**config.mk**
```make
export PLATFORM = ihp-sg13g2
export DESIGN_NAME = alu_arbiter_flat
export DESIGN_NICKNAME = d
export VERILOG_FILES = /design/src/rtl/alu_arbiter_if.sv /design/src/rtl/alu_arbiter.sv /design/src/flat_wrapper.sv
export SDC_FILE = /design/constraint.sdc
export NUM_CORES = 1
export LEC_CHECK = 0
export BUFFER_PORTS_ARGS = -buffer_cell sg13g2_buf_4
export CORE_MARGIN = 20
export CORE_UTILIZATION = 45
export CTS_BUF_LIST = sg13g2_buf_8 sg13g2_buf_16
export CTS_CLUSTER_DIAMETER = 80
export DETAILED_ROUTE_END_ITERATION = 16
export PLACE_DENSITY = 0.85
export SYNTH_ARGS = -nofsm -noshare
export SYNTH_HDL_FRONTEND = slang
export SYNTH_SLANG_ARGS = --single-unit
```
**constraint.sdc**
```tcl
create_clock -name CLOCK -period 2 [get_ports CLOCK]
set_input_delay 0.3 -clock CLOCK [delete_from_list [all_inputs] [get_ports CLOCK]]
set_output_delay 0.3 -clock CLOCK [all_outputs]
set_load 0.03 [all_outputs]
```
**src/rtl/alu_arbiter_if.sv**
```systemverilog
// alu_arbiter_if -- bundle of the arbiter's requester, response, ALU and
// status signals. Signal names match the original flat port list.
//   REQn_VALID/READY/A/B/INST : command handshake from requester n (n=0,1)
//   RSPn_VALID/READY/Z/FLAGS  : result handshake back to requester n
//   ALU_A/B/INST, ALU_Z/FLAGS : link to the shared ALU
//   BUSY                      : arbiter not idle
// Modports: slave = arbiter side, master = requesters + ALU side.
interface alu_arbiter_if #(
  parameter int WIDTH = 32
);
  logic             REQ0_VALID;
  logic             REQ0_READY;
  logic [WIDTH-1:0] REQ0_A;
  logic [WIDTH-1:0] REQ0_B;
  logic [3:0]       REQ0_INST;
  logic             REQ1_VALID;
  logic             REQ1_READY;
  logic [WIDTH-1:0] REQ1_A;
  logic [WIDTH-1:0] REQ1_B;
  logic [3:0]       REQ1_INST;

  logic             RSP0_VALID;
  logic             RSP0_READY;
  logic [WIDTH-1:0] RSP0_Z;
  logic [3:0]       RSP0_FLAGS;
  logic             RSP1_VALID;
  logic             RSP1_READY;
  logic [WIDTH-1:0] RSP1_Z;
  logic [3:0]       RSP1_FLAGS;

  logic [WIDTH-1:0] ALU_A;
  logic [WIDTH-1:0] ALU_B;
  logic [3:0]       ALU_INST;
  logic [WIDTH-1:0] ALU_Z;
  logic [3:0]       ALU_FLAGS;

  logic             BUSY;

  modport slave (
    input  REQ0_VALID, REQ0_A, REQ0_B, REQ0_INST,
    input  REQ1_VALID, REQ1_A, REQ1_B, REQ1_INST,
    output REQ0_READY, REQ1_READY,
    input  RSP0_READY, RSP1_READY,
    output RSP0_VALID, RSP0_Z, RSP0_FLAGS,
    output RSP1_VALID, RSP1_Z, RSP1_FLAGS,
    output ALU_A, ALU_B, ALU_INST,
    input  ALU_Z, ALU_FLAGS,
    output BUSY
  );

  modport master (
    output REQ0_VALID, REQ0_A, REQ0_B, REQ0_INST,
    output REQ1_VALID, REQ1_A, REQ1_B, REQ1_INST,
    input  REQ0_READY, REQ1_READY,
    output RSP0_READY, RSP1_READY,
    input  RSP0_VALID, RSP0_Z, RSP0_FLAGS,
    input  RSP1_VALID, RSP1_Z, RSP1_FLAGS,
    input  ALU_A, ALU_B, ALU_INST,
    output ALU_Z, ALU_FLAGS,
    input  BUSY
  );
endinterface

```
**src/rtl/alu_arbiter.sv**
```systemverilog
// alu_arbiter -- shares one ALU between two requesters.
// A command accepted in IDLE is registered onto ALU_A/B/INST, held through
// EXEC (the ALU latches at the end of EXEC), the ALU result is captured in
// CAPT into the granted port's RSP_Z/FLAGS, and RESP holds RSP_VALID until
// the requester takes it. Accept at cycle t gives RSP_VALID at t+3.
// Ports:
//   CLOCK   : single clock, rising edge
//   RESET_N : synchronous active-low reset
//   bus     : alu_arbiter_if.slave (requesters, responses, ALU link, BUSY)
// Build option:
//   ALU_ARB_ROUND_ROBIN_EN defined   -> round-robin when both requesters are
//                                       valid (first grant after reset: 0)
//   ALU_ARB_ROUND_ROBIN_EN undefined -> fixed priority, port 0 wins
module alu_arbiter #(
  parameter int WIDTH = 32
) (
  input  logic         CLOCK,
  input  logic         RESET_N,
  alu_arbiter_if.slave bus
);

  typedef enum logic [1:0] {
    IDLE = 2'd0,
    EXEC = 2'd1,
    CAPT = 2'd2,
    RESP = 2'd3
  } state_t;

  state_t           state_q, state_d;
  logic             gnt_q, gnt_d;
  logic             busy_q, busy_d;
  logic [WIDTH-1:0] alu_a_q, alu_a_d;
  logic [WIDTH-1:0] alu_b_q, alu_b_d;
  logic [3:0]       alu_inst_q, alu_inst_d;
  logic             rsp0_valid_q, rsp0_valid_d;
  logic             rsp1_valid_q, rsp1_valid_d;
  logic [WIDTH-1:0] rsp0_z_q, rsp0_z_d;
  logic [WIDTH-1:0] rsp1_z_q, rsp1_z_d;
  logic [3:0]       rsp0_flags_q, rsp0_flags_d;
  logic [3:0]       rsp1_flags_q, rsp1_flags_d;

  logic sel;
  logic ready0;
  logic ready1;
  logic accept;
  logic rsp_taken;

  // Requester selection. sel=1 picks port 1. A lone valid requester always
  // wins; only a tie consults the previous grant (round-robin build).
  always_comb begin
    sel = 1'b0;
`ifdef ALU_ARB_ROUND_ROBIN_EN
    if (bus.REQ0_VALID && bus.REQ1_VALID) begin
      sel = ~gnt_q;
    end else begin
      sel = ~bus.REQ0_VALID;
    end
`else
    sel = ~bus.REQ0_VALID;
`endif
  end

  always_comb begin
    ready0 = (state_q == IDLE) && bus.REQ0_VALID && !sel;
    ready1 = (state_q == IDLE) && bus.REQ1_VALID && sel;
    accept = ready0 || ready1;
  end

  assign rsp_taken = gnt_q ? bus.RSP1_READY : bus.RSP0_READY;

  always_comb begin
    state_d      = state_q;
    gnt_d        = gnt_q;
    busy_d       = busy_q;
    alu_a_d      = alu_a_q;
    alu_b_d      = alu_b_q;
    alu_inst_d   = alu_inst_q;
    rsp0_valid_d = rsp0_valid_q;
    rsp1_valid_d = rsp1_valid_q;
    rsp0_z_d     = rsp0_z_q;
    rsp1_z_d     = rsp1_z_q;
    rsp0_flags_d = rsp0_flags_q;
    rsp1_flags_d = rsp1_flags_q;

    unique case (state_q)
      IDLE: begin
        if (accept) begin
          gnt_d      = sel;
          alu_a_d    = sel ? bus.REQ1_A    : bus.REQ0_A;
          alu_b_d    = sel ? bus.REQ1_B    : bus.REQ0_B;
          alu_inst_d = sel ? bus.REQ1_INST : bus.REQ0_INST;
          busy_d     = 1'b1;
          state_d    = EXEC;
        end
      end
      EXEC: begin
        state_d = CAPT;
      end
      CAPT: begin
        // Only the granted port's result registers change; the other port
        // keeps whatever it last returned.
        if (gnt_q) begin
          rsp1_z_d     = bus.ALU_Z;
          rsp1_flags_d = bus.ALU_FLAGS;
          rsp1_valid_d = 1'b1;
        end else begin
          rsp0_z_d     = bus.ALU_Z;
          rsp0_flags_d = bus.ALU_FLAGS;
          rsp0_valid_d = 1'b1;
        end
        state_d = RESP;
      end
      RESP: begin
        if (rsp_taken) begin
          rsp0_valid_d = 1'b0;
          rsp1_valid_d = 1'b0;
          busy_d       = 1'b0;
          state_d      = IDLE;
        end
      end
      default: begin
        state_d = IDLE;
      end
    endcase
  end

  always_ff @(posedge CLOCK) begin
    if (!RESET_N) begin
      state_q      <= IDLE;
      gnt_q        <= 1'b1;
      busy_q       <= 1'b0;
      alu_a_q      <= '0;
      alu_b_q      <= '0;
      alu_inst_q   <= '0;
      rsp0_valid_q <= 1'b0;
      rsp1_valid_q <= 1'b0;
      rsp0_z_q     <= '0;
      rsp1_z_q     <= '0;
      rsp0_flags_q <= '0;
      rsp1_flags_q <= '0;
    end else begin
      state_q      <= state_d;
      gnt_q        <= gnt_d;
      busy_q       <= busy_d;
      alu_a_q      <= alu_a_d;
      alu_b_q      <= alu_b_d;
      alu_inst_q   <= alu_inst_d;
      rsp0_valid_q <= rsp0_valid_d;
      rsp1_valid_q <= rsp1_valid_d;
      rsp0_z_q     <= rsp0_z_d;
      rsp1_z_q     <= rsp1_z_d;
      rsp0_flags_q <= rsp0_flags_d;
      rsp1_flags_q <= rsp1_flags_d;
    end
  end

  assign bus.REQ0_READY = ready0;
  assign bus.REQ1_READY = ready1;
  assign bus.RSP0_VALID = rsp0_valid_q;
  assign bus.RSP1_VALID = rsp1_valid_q;
  assign bus.RSP0_Z     = rsp0_z_q;
  assign bus.RSP1_Z     = rsp1_z_q;
  assign bus.RSP0_FLAGS = rsp0_flags_q;
  assign bus.RSP1_FLAGS = rsp1_flags_q;
  assign bus.ALU_A      = alu_a_q;
  assign bus.ALU_B      = alu_b_q;
  assign bus.ALU_INST   = alu_inst_q;
  assign bus.BUSY       = busy_q;

endmodule

```
**src/flat_wrapper.sv**
```systemverilog
// flat-port wrapper written by rule: the top's interface ports become plain ports
module alu_arbiter_flat 
#(
  parameter int WIDTH = 32
)
  (CLOCK, RESET_N, bus_REQ0_VALID, bus_REQ0_A, bus_REQ0_B, bus_REQ0_INST, bus_REQ1_VALID, bus_REQ1_A, bus_REQ1_B, bus_REQ1_INST, bus_REQ0_READY, bus_REQ1_READY, bus_RSP0_READY, bus_RSP1_READY, bus_RSP0_VALID, bus_RSP0_Z, bus_RSP0_FLAGS, bus_RSP1_VALID, bus_RSP1_Z, bus_RSP1_FLAGS, bus_ALU_A, bus_ALU_B, bus_ALU_INST, bus_ALU_Z, bus_ALU_FLAGS, bus_BUSY);
  alu_arbiter_if #(.WIDTH(WIDTH)) bus_i ();
  input  logic CLOCK;
  input  logic RESET_N;
  input wire logic [$bits(bus_i.REQ0_VALID)-1:0] bus_REQ0_VALID;
  input wire logic [$bits(bus_i.REQ0_A)-1:0] bus_REQ0_A;
  input wire logic [$bits(bus_i.REQ0_B)-1:0] bus_REQ0_B;
  input wire logic [$bits(bus_i.REQ0_INST)-1:0] bus_REQ0_INST;
  input wire logic [$bits(bus_i.REQ1_VALID)-1:0] bus_REQ1_VALID;
  input wire logic [$bits(bus_i.REQ1_A)-1:0] bus_REQ1_A;
  input wire logic [$bits(bus_i.REQ1_B)-1:0] bus_REQ1_B;
  input wire logic [$bits(bus_i.REQ1_INST)-1:0] bus_REQ1_INST;
  output wire logic [$bits(bus_i.REQ0_READY)-1:0] bus_REQ0_READY;
  output wire logic [$bits(bus_i.REQ1_READY)-1:0] bus_REQ1_READY;
  input wire logic [$bits(bus_i.RSP0_READY)-1:0] bus_RSP0_READY;
  input wire logic [$bits(bus_i.RSP1_READY)-1:0] bus_RSP1_READY;
  output wire logic [$bits(bus_i.RSP0_VALID)-1:0] bus_RSP0_VALID;
  output wire logic [$bits(bus_i.RSP0_Z)-1:0] bus_RSP0_Z;
  output wire logic [$bits(bus_i.RSP0_FLAGS)-1:0] bus_RSP0_FLAGS;
  output wire logic [$bits(bus_i.RSP1_VALID)-1:0] bus_RSP1_VALID;
  output wire logic [$bits(bus_i.RSP1_Z)-1:0] bus_RSP1_Z;
  output wire logic [$bits(bus_i.RSP1_FLAGS)-1:0] bus_RSP1_FLAGS;
  output wire logic [$bits(bus_i.ALU_A)-1:0] bus_ALU_A;
  output wire logic [$bits(bus_i.ALU_B)-1:0] bus_ALU_B;
  output wire logic [$bits(bus_i.ALU_INST)-1:0] bus_ALU_INST;
  input wire logic [$bits(bus_i.ALU_Z)-1:0] bus_ALU_Z;
  input wire logic [$bits(bus_i.ALU_FLAGS)-1:0] bus_ALU_FLAGS;
  output wire logic [$bits(bus_i.BUSY)-1:0] bus_BUSY;
  assign bus_i.REQ0_VALID = bus_REQ0_VALID;
  assign bus_i.REQ0_A = bus_REQ0_A;
  assign bus_i.REQ0_B = bus_REQ0_B;
  assign bus_i.REQ0_INST = bus_REQ0_INST;
  assign bus_i.REQ1_VALID = bus_REQ1_VALID;
  assign bus_i.REQ1_A = bus_REQ1_A;
  assign bus_i.REQ1_B = bus_REQ1_B;
  assign bus_i.REQ1_INST = bus_REQ1_INST;
  assign bus_REQ0_READY = bus_i.REQ0_READY;
  assign bus_REQ1_READY = bus_i.REQ1_READY;
  assign bus_i.RSP0_READY = bus_RSP0_READY;
  assign bus_i.RSP1_READY = bus_RSP1_READY;
  assign bus_RSP0_VALID = bus_i.RSP0_VALID;
  assign bus_RSP0_Z = bus_i.RSP0_Z;
  assign bus_RSP0_FLAGS = bus_i.RSP0_FLAGS;
  assign bus_RSP1_VALID = bus_i.RSP1_VALID;
  assign bus_RSP1_Z = bus_i.RSP1_Z;
  assign bus_RSP1_FLAGS = bus_i.RSP1_FLAGS;
  assign bus_ALU_A = bus_i.ALU_A;
  assign bus_ALU_B = bus_i.ALU_B;
  assign bus_ALU_INST = bus_i.ALU_INST;
  assign bus_i.ALU_Z = bus_ALU_Z;
  assign bus_i.ALU_FLAGS = bus_ALU_FLAGS;
  assign bus_BUSY = bus_i.BUSY;
  alu_arbiter #(.WIDTH(WIDTH)) u_core (.CLOCK(CLOCK), .RESET_N(RESET_N), .bus(bus_i));
endmodule
```
==> metrics list, run 1 <==
- Result of the run: finished with violations
- Violations in the final reports: fanout limit
- Net count reported at finish: 1,481
* Number of iterations in the first detailed-routing pass: 5
- Commonest non-fill, non-tap cell in the layout: sg13g2_buf_4
- At the worst endpoint, the required time is 1.70 ns.
- Arrival @ worst endpoint: 1.15 ns
- The min-delay analysis places its worst path in the category input pin to register.
- The clock passes through at most 3 buffers.
- Fin. max-slew vios: 0
- Core Area: 29,700 um^2
* Cell types with the largest area share after synthesis: sg13g2_dfrbpq_1 52%, sg13g2_a21oi_1 9.5%, sg13g2_mux2_1 9.1%
* Mean Syn Cell Area: 18.5 um^2
- Worst slack on hold paths: 0.0886 ns
- Setup repair after global routing left no endpoint under its margin.
- Entering global routing, the biggest net connects 17 pins.
- The number of global-route vias before repair was 7,732.
- On the final layout, the worst clock skew is 0.00726 ns.
- The number of antenna violations at the first check in global routing came to 0.
- Minimum period implied by the final worst setup slack: 1.45 ns
* Synthesis-to-finish area growth: 49.5%
- Die Span Y: 215 um
* Clock latency of the later-clocked register in the worst-skew pair: 0.37 ns
- Post-Synthesis Cell Area: 13,800 um^2
* Die boundary width: 215 um
- # Post-CTS Setup Buffers: 0
- Routability Congestion: 0.646
- After detailed routing, the average wire length per cell comes to 28.5 um.
- Row generation in the floorplan step produced 45 rows.
* Hold Violations, Final: 0
- Clock tree synthesis inserted a total of 49 buffers.
- Achievable frequency: 0.690 GHz
- Maximum ir drop on the vdd rail: 7.05 mV
- The layout has 1,360 filler cells.
* Top library cells by usage in the layout, fill and taps aside: 322 x sg13g2_buf_4, 146 x sg13g2_dfrbpq_1, 146 x sg13g2_tiehi, 145 x sg13g2_a21oi_1, 129 x sg13g2_nor3_1
* Clock tree from TritonCTS: built
- During tapcell insertion the tool placed 0 well taps.
- The max-fanout violation count is 1.
- Number of sinks on the clock net: 146
- For this run the aggregate overflow at the end of global routing stands at 0.
- By startpoint and endpoint, the worst setup path is classified as register to primary output.
- Routed via count divided by cell count: 5.47
- Hold_buf cts: 0
- In this run the worst path has a maximum fanout of 8.
* Effective utilization at floorplan: 46.5%
- The worst setup path is captured at a primary output.
* Post-route clock period utilization: 72.5%
* Number of synthesized register bits: 146
- Number of standard cells after synthesis: 748
* Die ar.: 46,400 um^2
- Residual DRC count: 0
* Max-capacitance violation count: 0
* Largest area contributor in the synthesized netlist: sg13g2_dfrbpq_1
- The H-tree was split into 5 levels.
* Share of final-layout standard cells stronger than drive strength 1: 29.8%
- Summed over all failing endpoints, the final setup total negative slack is 0 ns.
* # setup viols final: 0
- For this run, the number of Yosys warnings is 1.
- Post-Place Worst Slack: 0.571 ns
- Resized cells post-CTS: 0
- In the post-route analysis, the smallest setup slack over all paths is 0.551 ns.
- The share of synthesized area in the top cell type comes to 51.7%.
* Via total after detailed routing: 7,197
* Power density over cell area: 450 nW/um^2
- Share of the yosys chip area belonging to registers: 51.7%
* Number of input and output port buffers inserted: 322
- STA classifies the critical path startpoint as a register.
- Summed over all cells, the static leakage comes to 0.750 uW.
- The repair_antennas step left the layout with diodes totalling 0.
* First-pass GRT wire length: 55,800 um
* Post-DRT Antenna Nets: 0
- Number of distinct library cells after synthesis: 24
- After detailed routing, the total wire length is 37,500 um.
- Total track usage: 10.7%
- Clock root cell: sg13g2_buf_8
- Clk pin slew, worst setup/hold paths: 0.02 ns
- DRC marker count from the first detailed-route iteration: 330
- I/O pins: 323
* Worst Max-Slew Pin Slew: 0.256 ns
- Sum of net half-perimeters after detailed placement: 30,800 um
- Power Total: 9290 uW
- In this run the tightest slew margin relative to its limit is 89.8%.
[cells in the mapped netlist]
master           instances
sg13g2_a21o_1            1
sg13g2_a21oi_1         145
sg13g2_and2_1            3
sg13g2_buf_1            14
sg13g2_buf_16            2
sg13g2_buf_2            15
sg13g2_buf_4            26
sg13g2_buf_8            28
sg13g2_dfrbpq_1        146
sg13g2_inv_1             3
sg13g2_inv_2             2
sg13g2_mux2_1           69
sg13g2_nand2_1          36
sg13g2_nand2b_1          1
sg13g2_nand3_1          72
sg13g2_nand3b_1          1
sg13g2_nor2_1            3
sg13g2_nor2_2            2
sg13g2_nor2b_2           1
sg13g2_nor3_1          129
sg13g2_nor3_2            9
sg13g2_o21ai_1          37
sg13g2_or2_1             2
sg13g2_tiehi             1
[metrics by stage]
stage                     std cells  area (um^2)  util (%)
after floorplan                 893        14900         -
after global placement         1251        19100      64.2
after detailed placement       1252        19100      64.2
after CTS                      1315        20700      69.5
after global routing           1315        20700      69.5
final                          1315        20700      69.5
[routing by layer]
layer   track usage, %  up-vias  wire length [um]
Metal1               -     3769                 -
Metal2            25.1     3303             18600
Metal3            18.3      125             18300
Metal4         0.00962        0               606
Metal5               0        -                 0
[cell families (layout without fill, tap and decap cells)]
kind of cell	Yosys count	in the layout	share of synthesized area, %
flip-flops	146	146	51.7
multiplexers	69	69	9.05
AND/OR/NAND/NOR	259	259	17.0
buffers and inverters	90	512	10.1
AO/OA/AOI/OAI	183	183	12.0
other	1	146	0.0525
[power breakdown]
group | switching (uW) | internal, uW | total (uW)
Sequential | 101 | 4280 | 4380
Combinational | 822 | 660 | 1480
Clock | 1040 | 2390 | 3430
Total | 1960 | 7330 | 9290
[registers in the layout, indices dropped and copies added (netlist names)]
| name | cells |
|---|---|
| u_core.bus.RSP1_Z | 32 |
| u_core.bus.RSP0_Z | 32 |
| u_core.bus.ALU_A | 32 |
| u_core.state_q | 2 |
| u_core.bus.RSP1_VALID | 1 |
| u_core.bus.ALU_B | 32 |
| u_core.bus.RSP0_FLAGS | 4 |
| u_core.bus.RSP0_VALID | 1 |
| u_core.bus.BUSY | 1 |
| u_core.bus.RSP1_FLAGS | 4 |
| u_core.bus.ALU_INST | 4 |
| u_core.gnt_q | 1 |
[layout make-up]
cell class                 count  area (um^2)  area share (%)
sequential                   146         7150            34.6
timing repair buffer         444         5570            27.0
multi-input combinational    511         5270            25.5
clock buffer                  49         1500            7.28
tie                          146         1060            5.13
clock inverter                14         76.2           0.369
inverter                       5         30.8           0.149
[worst max-delay path, cell delays in order (launching register included)]
cell and delay, ns:
sg13g2_dfrbpq_1 0.23, sg13g2_or2_1 0.27, sg13g2_nor3_1 0.13, sg13g2_buf_4 0.15
[worst paths after layout]
path | cells after the start | slack [ns] | endpoint | startpoint
worst max-delay path | 3 | 0.55 | bus_REQ1_READY | u_core.state_q[1]$_SDFFE_PN0P_
worst min-delay path | 2 | 0.09 | u_core.gnt_q$_SDFFE_PN1P_ | RESET_N
worst max register to register | 6 | 0.64 | u_core.bus.RSP0_Z[17]$_SDFFE_PN0P_ | u_core.gnt_q$_SDFFE_PN1P_
worst min register to register | 2 | 0.28 | u_core.bus.BUSY$_SDFFE_PN0P_ | u_core.bus.BUSY$_SDFFE_PN0P_
Power figures use the tool's default switching activity.
==> inputs of run 2 (changes only) <==
--- a/config.mk
+++ b/config.mk
@@ -11,7 +11,7 @@
 export CTS_BUF_LIST = sg13g2_buf_8 sg13g2_buf_16
 export CTS_CLUSTER_DIAMETER = 80
 export DETAILED_ROUTE_END_ITERATION = 16
-export PLACE_DENSITY = 0.85
+export PLACE_DENSITY = 0.88
 export SYNTH_ARGS = -nofsm -noshare
 export SYNTH_HDL_FRONTEND = slang
 export SYNTH_SLANG_ARGS = --single-unit
==> constraint.sdc (replaced) <==
create_clock -name CLOCK -period 1.3 [get_ports CLOCK]
set_input_delay 0.195 -clock CLOCK [delete_from_list [all_inputs] [get_ports CLOCK]]
set_output_delay 0.195 -clock CLOCK [all_outputs]
set_load 0.03 [all_outputs]
==> metrics list, run 2 (synthesis gave the netlist of run 1 again) <==
- Result of the run: finished with violations
- Violations in the final reports: fanout limit
- Die boundary width: 215 um (unchanged)
- The detailed-routed wire length on Metal3 came to 19,000 um (+4.1%).
- DRC marker count from the first detailed-route iteration: 415 (+26%)
- Maximum ir drop on the vdd rail: 13.8 mV (+96%)
- The worst setup path is launched from a register.
* Commonest non-fill, non-tap cell in the layout: sg13g2_buf_4
* Achievable frequency: 0.813 GHz
* Top library cells by usage in the layout, fill and taps aside: 324 x sg13g2_buf_4, 146 x sg13g2_tiehi, 145 x sg13g2_a21oi_1, 144 x sg13g2_dfrbpq_1, 128 x sg13g2_nor3_1
- Number of iterations in the first detailed-routing pass: 5 (unchanged)
* Clock latency of the later-clocked register in the worst-skew pair: 0.37 ns (about the same)
- The I/O pin total was 323 (unchanged).
- The routed length on Metal2 is 20,500 um (+10%).
- The worst setup path is captured at a primary output.
- The HPWL after detailed placement was 31,800 um (+3.2%).
- The count of nets after finishing came to 1,531 (+3.4%).
- Filler instances: 1,213 (-11%)
* Reg-to-reg startpoint: u_core.gnt_q$_SDFFE_PN1P_
- The overall die height was 215 um (unchanged).
- The antenna diode count came to 0 (unchanged).
* Number of clock buffers inserted by TritonCTS: 49 (unchanged)
- Maximum clock insertion buffer count: 3 (unchanged)
- The worst clock skew on the final layout came to 0.00948 ns (+0.00222 ns).
* Maximum net fanout on the critical path: 8 (unchanged)
- Clock root cell: sg13g2_buf_8
- Top sig layer: Metal4
- Hold Violations, Final: 0 (unchanged)
- Max-slew headroom: 89.5% (-0.27 points)
* Vias in the first global route: 8,012 (+3.6%)
- Worst Max-Slew Pin Slew: 0.263 ns (+0.00667 ns)
* Reg2Reg Capture Point: u_core.bus.RSP1_Z[13]$_SDFFE_PN0P_
- Termination of the worst setup path: bus_REQ1_READY
* Max-fanout violation count: 1 (unchanged)
- The total power came to 14,500 uW (+56%).
* Tapcell Cnt: 0 (unchanged)
* Sum of Metal4 wire segment lengths after detailed routing: 1450 um (+140%)
- Residual DRC count: 0 (unchanged)
* Clk pin slew, worst setup/hold paths: 0.03 ns (about the same)
- Finished Layout Cells: 1,365 (+3.8%)
* # setup viols final: 0 (unchanged)
- Drt wl/cell: 30.0 um (+5.4%)
- The arrival time of data at the critical path endpoint came to 1.03 ns (-0.12 ns).
- First-pass GRT wire length: 60,400 um (+8.2%)
* Final Core Density: 72.3% (+2.8 points)
* Routability Congestion: 0.647 (+0.22%)
- Clock tree from TritonCTS: built
- The number of antenna violations at the first check in global routing is 0 (unchanged).
- The count of pins over their slew limit was 0 (unchanged).
- The leakage power of the design came to 0.737 uW (-1.8%).
* Launching instance or port of the critical path: u_core.state_q[0]$_SDFFE_PN0P_
- Dividing the final minimum period by the clock period gives 94.6%.
- Post-DRT Antenna Nets: 0 (unchanged)
* Total routed wirelength: 41,000 um (+9.4%)
- The power density over the cells came to 676 nW/um^2 (+50%).
- Core Area: 29,700 um^2 (unchanged)
- Share of final-layout standard cells stronger than drive strength 1: 30.8% (+0.96 points)
* Core Rows: 45 (unchanged)
- Register-to-register path setup slack: 0.08 ns (-0.56 ns)
* Type of the worst min-delay path: input pin to register
* Required @ worst endpoint: 1.11 ns (-0.59 ns)
* Number of H-tree levels: 5 (unchanged)
* Number of placed instances with taps included: 1,263 (+0.88%)
- Routed via count divided by cell count: 5.57 (+1.8%)
- The initial core utilization is 46.5% (unchanged).
* Cells on worst reg2reg path: 4 (-2)
* Via total after detailed routing: 7,605 (+5.7%)
- The max-capacitance violation count came to 0 (unchanged).
* Number of input and output port buffers inserted: 322 (unchanged)
- The critical path is of the register to primary output type.
- Die ar.: 46,400 um^2 (unchanged)
- Largest net degree at the start of global routing: 17 (unchanged)
- Synthesis-to-finish area growth: 55.4%
* Total track usage: 11.7% (+0.98 points)
- The sum of overflow across all layers after global routing came to 0 (unchanged).
- The smallest clock period supported by the final layout is computed as 1.23 ns.
* Number of sinks on the clock net: 146 (unchanged)
## run 2: cell count changes in the layout (fill, tap and decap cells not counted)
cell                  delta
sg13g2_dlygate4sd3_1    +34
sg13g2_buf_2            +16
sg13g2_buf_1             -8
sg13g2_buf_8             +6
sg13g2_buf_4             +2
sg13g2_dfrbpq_1          -2
sg13g2_dfrbpq_2          +2
sg13g2_nor3_1            -1
sg13g2_nor3_2            +1
sg13g2_or2_1             -1
sg13g2_or2_2             +1
## run 2: power by group
group	internal (uW)	switching, uW
sequential	6580	163
combinational	1130	1330
clock	3680	1640
## run 2: worst min-delay path by stage
| stage | from | to | slack (ns) | cells past startpoint |
|---|---|---|---|---|
| detailed placement | u_core.bus.ALU_B[3]$_SDFFE_PN0P_ | u_core.bus.ALU_B[3]$_SDFFE_PN0P_ | 0.28 | 2 |
| global placement | u_core.bus.BUSY$_SDFFE_PN0P_ | u_core.bus.BUSY$_SDFFE_PN0P_ | 0.28 | 2 |
| global route | bus_ALU_Z[23] | u_core.bus.RSP1_Z[23]$_SDFFE_PN0P_ | 0.004 | 3 |
| CTS | bus_ALU_Z[23] | u_core.bus.RSP1_Z[23]$_SDFFE_PN0P_ | 0.001 | 3 |
| floorplan | RESET_N | u_core.gnt_q$_SDFFE_PN1P_ | 0.26 | 1 |
| finish | bus_ALU_Z[23] | u_core.bus.RSP1_Z[23]$_SDFFE_PN0P_ | 0.02 | 3 |
## run 2: cell type report
type	count	area [um^2]	area share [%]
Tie cell	146	1060	4.93
Clock buffer	49	1500	7.00
Multi-Input combinational cell	511	5280	24.6
Timing Repair Buffer	494	6380	29.7
Sequential cell	146	7160	33.3
Clock inverter	14	76.2	0.355
Inverter	5	30.8	0.144
## run 2: what timing repair did
| action | in CTS | in global routing |
|---|---|---|
| pin swaps | 1 | 0 |
| hold buffers | 33 | 1 |
| setup endpoints to repair | 2 | 3 |
| resized for setup | 3 | 1 |
| setup buffers | 3 | 2 |
| endpoints found under the hold margin | 49 | 1 |
| cloned | 0 | 0 |
## run 2: layer usage
layer   global-route usage [%]  vias to the layer above
Metal3                    19.1                      220
Metal5                       0                        -
Metal4                   0.443                        0
Metal1                       -                     3878
Metal2                    28.1                     3507
## run 2: through the flow
step,worst slack (ns),cell area [um^2],TNS [ns],hold WS [ns]
final,0.0704,21500,0,0.0151
after global routing,-0.00986,21500,-0.00986,0.00359
after CTS,0.0207,21500,0,0.00102
after detailed placement,0.0772,19300,0,0.285
after global placement,0.173,19300,0,0.279
after floorplan,0.196,14900,0,0.260
## run 2: worst max-delay path, cell delays in order (launching register included)
cell and delay (ns):
sg13g2_dfrbpq_2 0.22, sg13g2_or2_2 0.16, sg13g2_buf_1 0.09, sg13g2_nor3_2 0.08, sg13g2_buf_4 0.13
